<file path="src/rtl/fetch_request_unit.sv">
// Fetch request unit: issues icache reads at the registered pc, steers the PC unit
// (sequential step or redirect) and hands fetched words to decode through a one-entry slot.
module fetch_request_unit #(
    parameter int WORD_W  = 32,
    parameter int PC_STEP = 4
) (
    input  logic              CLK,
    input  logic              nRST,
    input  logic [WORD_W-1:0] pc,
    output logic [WORD_W-1:0] pc_comb,
    output logic              pc_incr,
    output logic              imemREN,
    output logic [WORD_W-1:0] imemaddr,
    input  logic              ihit,
    input  logic [WORD_W-1:0] imemload,
    input  logic              redirect_valid,
    input  logic [WORD_W-1:0] redirect_target,
    input  logic              halt,
    input  logic              id_ready,
    output logic              instr_valid,
    output logic [WORD_W-1:0] instr,
    output logic [WORD_W-1:0] instr_pc,
    output logic [WORD_W-1:0] instr_npc
);

    localparam logic [WORD_W-1:0] STEP = WORD_W'(PC_STEP);

    typedef enum logic [1:0] {
        IDLE,
        FETCH,
        DRAIN,
        HALTED
    } state_e;

    state_e            state_q, state_d;
    logic              slot_valid_q, slot_valid_d;
    logic [WORD_W-1:0] slot_instr_q, slot_instr_d;
    logic [WORD_W-1:0] slot_pc_q, slot_pc_d;
    logic [WORD_W-1:0] pend_target_q, pend_target_d;

    logic              slot_free;
    logic              load_slot;
    logic              clear_slot;

    assign slot_free = !slot_valid_q || id_ready;

    always_comb begin
        state_d       = state_q;
        pend_target_d = pend_target_q;
        pc_comb       = pc;
        pc_incr       = 1'b0;
        imemREN       = 1'b0;
        imemaddr      = pc;
        load_slot     = 1'b0;
        clear_slot    = 1'b0;

        // halt outranks redirect and ihit in every state
        if (halt) begin
            state_d    = HALTED;
            clear_slot = 1'b1;
        end else begin
            case (state_q)
                IDLE: begin
                    state_d = FETCH;
                    if (redirect_valid) begin
                        pc_incr    = 1'b1;
                        pc_comb    = redirect_target;
                        clear_slot = 1'b1;
                    end
                end
                FETCH: begin
                    imemREN = slot_free;
                    if (redirect_valid) begin
                        clear_slot = 1'b1;
                        // A request already in flight must keep its address until ihit.
                        if (slot_free && !ihit) begin
                            state_d       = DRAIN;
                            pend_target_d = redirect_target;
                        end else begin
                            pc_incr = 1'b1;
                            pc_comb = redirect_target;
                        end
                    end else if (ihit && slot_free) begin
                        load_slot = 1'b1;
                        pc_incr   = 1'b1;
                        pc_comb   = pc + STEP;
                    end
                end
                DRAIN: begin
                    imemREN    = 1'b1;
                    clear_slot = 1'b1;
                    if (redirect_valid) begin
                        pend_target_d = redirect_target;
                    end
                    if (ihit) begin
                        pc_incr = 1'b1;
                        pc_comb = redirect_valid ? redirect_target : pend_target_q;
                        state_d = FETCH;
                    end
                end
                HALTED: begin
                    clear_slot = 1'b1;
                end
            endcase
        end

        // No request and no pc update may leak out while reset is held.
        if (!nRST) begin
            pc_incr = 1'b0;
            imemREN = 1'b0;
        end

        slot_valid_d = slot_valid_q && !id_ready;
        slot_instr_d = slot_instr_q;
        slot_pc_d    = slot_pc_q;
        if (load_slot) begin
            slot_valid_d = 1'b1;
            slot_instr_d = imemload;
            slot_pc_d    = pc;
        end else if (clear_slot) begin
            slot_valid_d = 1'b0;
            slot_instr_d = '0;
            slot_pc_d    = '0;
        end
    end

    always_ff @(posedge CLK) begin
        if (!nRST) begin
            state_q       <= IDLE;
            slot_valid_q  <= 1'b0;
            slot_instr_q  <= '0;
            slot_pc_q     <= '0;
            pend_target_q <= '0;
        end else begin
            state_q       <= state_d;
            slot_valid_q  <= slot_valid_d;
            slot_instr_q  <= slot_instr_d;
            slot_pc_q     <= slot_pc_d;
            pend_target_q <= pend_target_d;
        end
    end

    assign instr_valid = slot_valid_q;
    assign instr       = slot_instr_q;
    assign instr_pc    = slot_pc_q;
    assign instr_npc   = slot_pc_q + STEP;

endmodule

</file>
<file path="config.mk">
export PLATFORM = asap7
export DESIGN_NAME = fetch_request_unit
export DESIGN_NICKNAME = d
export VERILOG_FILES = /design/src/rtl/fetch_request_unit.sv
export SDC_FILE = /design/constraint.sdc
export NUM_CORES = 1
export LEC_CHECK = 0
export BUFFER_PORTS_ARGS = -buffer_cell BUFx2_ASAP7_75t_R
export CELL_PAD_IN_SITES_DETAIL_PLACEMENT = 1
export CELL_PAD_IN_SITES_GLOBAL_PLACEMENT = 1
export CORE_UTILIZATION = 25
export CORNER = BC
export CTS_CLUSTER_SIZE = 25
export DETAILED_ROUTE_END_ITERATION = 7
export PLACE_DENSITY_LB_ADDON = 0.1
export RECOVER_POWER = 50
export SYNTH_ARGS = -nofsm -noshare
export SYNTH_HDL_FRONTEND = slang
export SYNTH_SLANG_ARGS = --single-unit
</file>
<file path="constraint.sdc">
# times in ps, capacitances in fF
create_clock -name CLK -period 351 [get_ports CLK]
set_clock_uncertainty 5 [all_clocks]
set_input_delay 35.1 -clock CLK [delete_from_list [all_inputs] [get_ports CLK]]
set_output_delay 35.1 -clock CLK [all_outputs]
set_load 0.5 [all_outputs]
</file>
* Yosys cells after proc, flatten, opt, wreduce, memory -nomap -nowiden
Cells that the tools add are included.
Widths: inputs -> output; s select.
** Storage, ports and cells
- Bits in registers :: 99
- Bits of input ports :: 102
- Output and inout bits :: 163
- Word-level logic and storage cells :: 68
** Operators by class
- Add/subtract/negate cells :: 2
- Eq/ne operators :: 8
- Mux-type cells :: 37
- Bitwise gates (word level) :: 1
- Reduce and logical (&&, ||, !) cells :: 15
** Operator list (count)
- $mux 32 :: 12
- $pmux 32 s3 :: 1
- $add 32x3->32 const B :: 2
- $pmux 32 s2 :: 1
- $mux 1 :: 15
- $ne 3x3->1 const B :: 3
- $mux 2 :: 4
- $reduce_and 4->1 :: 2
- $pmux 2 s3 :: 1
- $eq 2x2->1 const B :: 2
- $ne 2x2->1 const B :: 2
- $pmux 1 s2 :: 2
- $reduce_bool 2->1 :: 2
- $reduce_bool 4->1 :: 1
- $reduce_or 2->1 :: 2
- $logic_and 1x1->1 :: 3
- $logic_not 1->1 :: 3
- $pmux 1 s3 :: 1
- $eq 2x1->1 const B :: 1
- $logic_not 2->1 :: 1
- $logic_or 1x1->1 :: 1
- $not 1->1 :: 1

* Logic depth before layout (Yosys ltp)
- Depth in word-level cells :: 8
- Gate-level depth with buffers :: 9
- Mapped depth without buffers :: 6

* Least setup slack after synthesis
Ideal clock, no wire load.
- Path type :: reg-to-output
- Start point :: reg slot_pc_q[2] (netlist: instr_pc[2])
- End point :: out instr_npc[22]
- Arrival time :: 224.6 ps
- Data required time :: 310.9 ps
- Slack :: 86.3 ps
- Cell stages (with the launch flop) :: 7
- Path buffers :: 0
- Cell sequence :: DFFHQNx1 -> OR5x1 -> OR4x2 -> OR4x2 -> OR3x2 -> OR2x2 -> XNOR2x1
** On the way
- Longest elaborated chain between the ends :: 1
** RTL lines
- start: declaration :: line 38 : logic [WORD_W-1:0] slot_pc_q, slot_pc_d;
- start signal: assignment :: line 138 : slot_pc_q <= slot_pc_d;
- $add 32x3->32 :: line 146 : assign instr_npc = slot_pc_q + STEP;
- end: declaration :: line 23 : output logic [WORD_W-1:0] instr_npc
No other way between the ends.

* Worst setup path after layout
- Start point :: reg state_q[0]
- End point :: out pc_comb[17]
** On the way
- Longest elaborated chain between the ends :: 3
- Elaborated cells on any way between the ends :: 5
- Those cells by class :: eq/ne: 2; mux: 2; reduce/logical: 1
** RTL lines
- start: declaration :: line 35 : state_e state_q, state_d;
- start signal: assignment :: line 135 : state_q <= state_d;
- $eq 2x2->1 (tied with other cells) :: line 62 : case (state_q)
- $pmux 32 s3 (*) :: line 62
- $mux 32 (*) :: line 58 : if (halt) begin
- end: declaration :: line 10 : output logic [WORD_W-1:0] pc_comb,
Every way passes the cells marked *; elsewhere a longest branch is shown, timed or not.

==> impl_metrics.json <==
{
  "r2r_slack_ps": 76,
  "critPathLaunchType": "flip-flop",
  "start_util_pct": 25.5,
  "drcViolationCount": 0,
  "hold_class": "input pin to flip-flop",
  "postRouteAntennaNets": 0,
  "critPathMaxFanout": 9,
  "required_ps": 311,
  "tightest_slew_ps": 181,
  "cts_tree": "built",
  "die_h_um": 23.1,
  "grt_pass1_wl_mm": 6.07,
  "numCtsBuffers": 9,
  "rsz0062_at_grt": "yes",
  "overflow": 0,
  "core-area_um2": 438,
  "powerDensity_nw_per_um2": 7950,
  "viasPerCell": 7.43,
  "gp_congestion": 0.575,
  "clock-sinks": 99,
  "die_x_um": 23.1,
  "max_freq_mhz": 2930,
  "slew_viol_final": 0,
  "rr_worst_depth": 7,
  "setup_viol": 0,
  "worstSetupPathType": "flip-flop to output port",
  "r2r-end": "instr[28]",
  "syn_inst": 999,
  "power.total_mw": 1.10,
  "whs_path_depth": 3,
  "synth_ff_type": "DFFHQNx1",
  "clock_path_buffers": 2,
  "syn_area_um2": 112,
  "syn-num-nets": 1101,
  "drv_cap": 0,
  "wl_per_cell_um": 3.01,
  "min_to": "instr_pc[30]",
  "leakage_nw": 91.1,
  "synth-async-reset-ratio_pct": 0,
  "dr_total_vias": 10559,
  "die_area_um2": 535,
  "htreeDepth": 3,
  "fin_ws_ps": 9.89,
  "port_buffers": 264,
  "hold_viol": 0,
  "yosysWarnings": 1,
  "clk_latency_ps": 54,
  "rows": 77,
  "area_growth_pct": 23.8,
  "clkTransAtPathRegs_ps": 25,
  "avgSynthCellArea_um2": 0.112,
  "worst_hold_slack_ps": 6.23,
  "ios": 265,
  "status": "finished, final reports clean",
  "drt_first_pass_iters": 4,
  "grt_max_degree": 61,
  "slew_headroom_pct": 43.4,
  "pre_cts_slack_ps": 54.4,
  "crit_path_end_kind": "output port",
  "hold_path.startpoint": "pc[30]",
  "ys_seq_area_share_pct": 25.9,
  "cts-root-buf": "BUFx4",
  "period_needed_ps": 341,
  "post-route-period-util_pct": 97.2,
  "ir_worst_vdd_mv": 2.15,
  "ys_ff_latch": 99,
  "initialDrtViolationCount": 300,
  "arrival_ps": 301,
  "drt_wl_total_mm": 4.28,
  "tns_ps": 0,
  "r2r_start": "state_q[0]",
  "antenna_cells": 0,
  "fin_nets": 1365,
  "fillerInstances": 2673,
  "ys_types": 38,
  "first_global_vias": 9628,
  "drive_above_1_share_pct": 49.1,
  "track_usage_pct": 9.40,
  "dp.final_hpwl_mm": 3.30
}
## registers in the layout, summed over array words and instances, names as in the netlist
name           flops
instr             32
instr_pc          32
pend_target_q     32
state_q            2
instr_valid        1
## routing by layer
layer	up-vias	wire length (µm)	share of wire, %	global-route usage (%)
M4	171	310	7.2	2.23
M5	0	174	4.1	3.01
M3	601	1900	44	17.3
M1	3997	-	-	-
M6	0	0	0	0
M7	-	0	0	0
M2	5790	1900	44	23.5
## cell type report
class | count | area [µm²] | area share (%)
well taps | 154 | 4.49 | 3.25
clock buffers | 12 | 1.82 | 1.32
repair buffers | 371 | 28.1 | 20.3
multi-input cells | 676 | 69.6 | 50.3
inverters | 106 | 4.64 | 3.36
flip-flops and latches | 99 | 28.9 | 20.9
clock inverters | 4 | 0.642 | 0.464
## worst max-delay path by stage
stage,depth (start not counted),end,start,slack (ps)
floorplan,6,instr_npc[22],instr_pc[2],86
global placement,8,pc_comb[27],ihit,54
detailed placement,8,pc_comb[27],ihit,54
CTS,7,pc_comb[27],instr_valid,0.2
global route,8,pc_comb[7],state_q[1],0.02
finish,8,pc_comb[17],state_q[0],10
## power breakdown
| group | leakage, nW | internal [mW] | switching [mW] |
|---|---|---|---|
| logic | 72.8 | 0.167 | 0.163 |
| registers | 16.3 | 0.442 | 0.0106 |
| clock network | 1.94 | 0.148 | 0.167 |
## layout by cell type (no fill, tap or decap), types with 21 or more instances in the layout
| master | Yosys | layout |
|---|---|---|
| INVx1 | 106 | 106 |
| OA21x2 | 23 | 23 |
| AO221x1 | 31 | 31 |
| BUFx2 | 117 | 330 |
| BUFx3 | 1 | 33 |
| NAND2x1 | 43 | 43 |
| OA211x2 | 43 | 43 |
| OR3x1 | 22 | 21 |
| AND3x1 | 109 | 107 |
| AO21x1 | 125 | 123 |
| DFFHQNx1 | 99 | 97 |
| AND2x2 | 97 | 97 |
| XNOR2x2 | 26 | 26 |
## through the flow
stage / utilization [%] / instances / cell area (µm²)
finish: 31.6 / 1422 / 138
global placement: 29.7 / 1330 / 130
CTS: 31.4 / 1415 / 137
floorplan: - / 999 / 112
detailed placement: 29.7 / 1330 / 130
global route: 31.6 / 1422 / 138
## cells by family (layout without fill, tap and decap cells)
logic type	Yosys count	in the layout	synth area share, %
compound gates	290	290	28.4
flops	99	99	25.9
xor+xnor	35	35	5.06
simple gates	351	351	28.8
buf+inv	224	493	11.9
## what timing repair did
item / in CTS / in global routing
pin swaps: 1 / 1
setup buffers: 4 / 7
hold endpoints to repair: 65 / 0
hold buffers: 65 / 0
endpoints found under the setup margin: 5 / 13
resized for setup: 1 / 4
## Yosys cell counts (all sizes together), types with 18 or more instances
cell / n / area (µm²)
AND3: 110 / 9.64
DFFHQN: 99 / 28.9
AO221: 31 / 4.52
AO21: 125 / 10.9
BUF: 118 / 8.62
INV: 106 / 4.64
AND2: 97 / 8.49
OA211: 43 / 5.02
NOR2: 18 / 1.57
XNOR2: 28 / 4.52
NAND2: 43 / 3.76
OR3: 26 / 2.39
OA21: 23 / 2.35
## critical path: stages (launching register included)
cell      delay [ps]
DFFHQNx2          53
BUFx3             24
AND2x2            27
AND2x2            28
AO221x1           24
AO221x1           23
OR4x1             23
OA211x2           27
BUFx2             14
No activity file was read; power rests on OpenSTA's default activity.
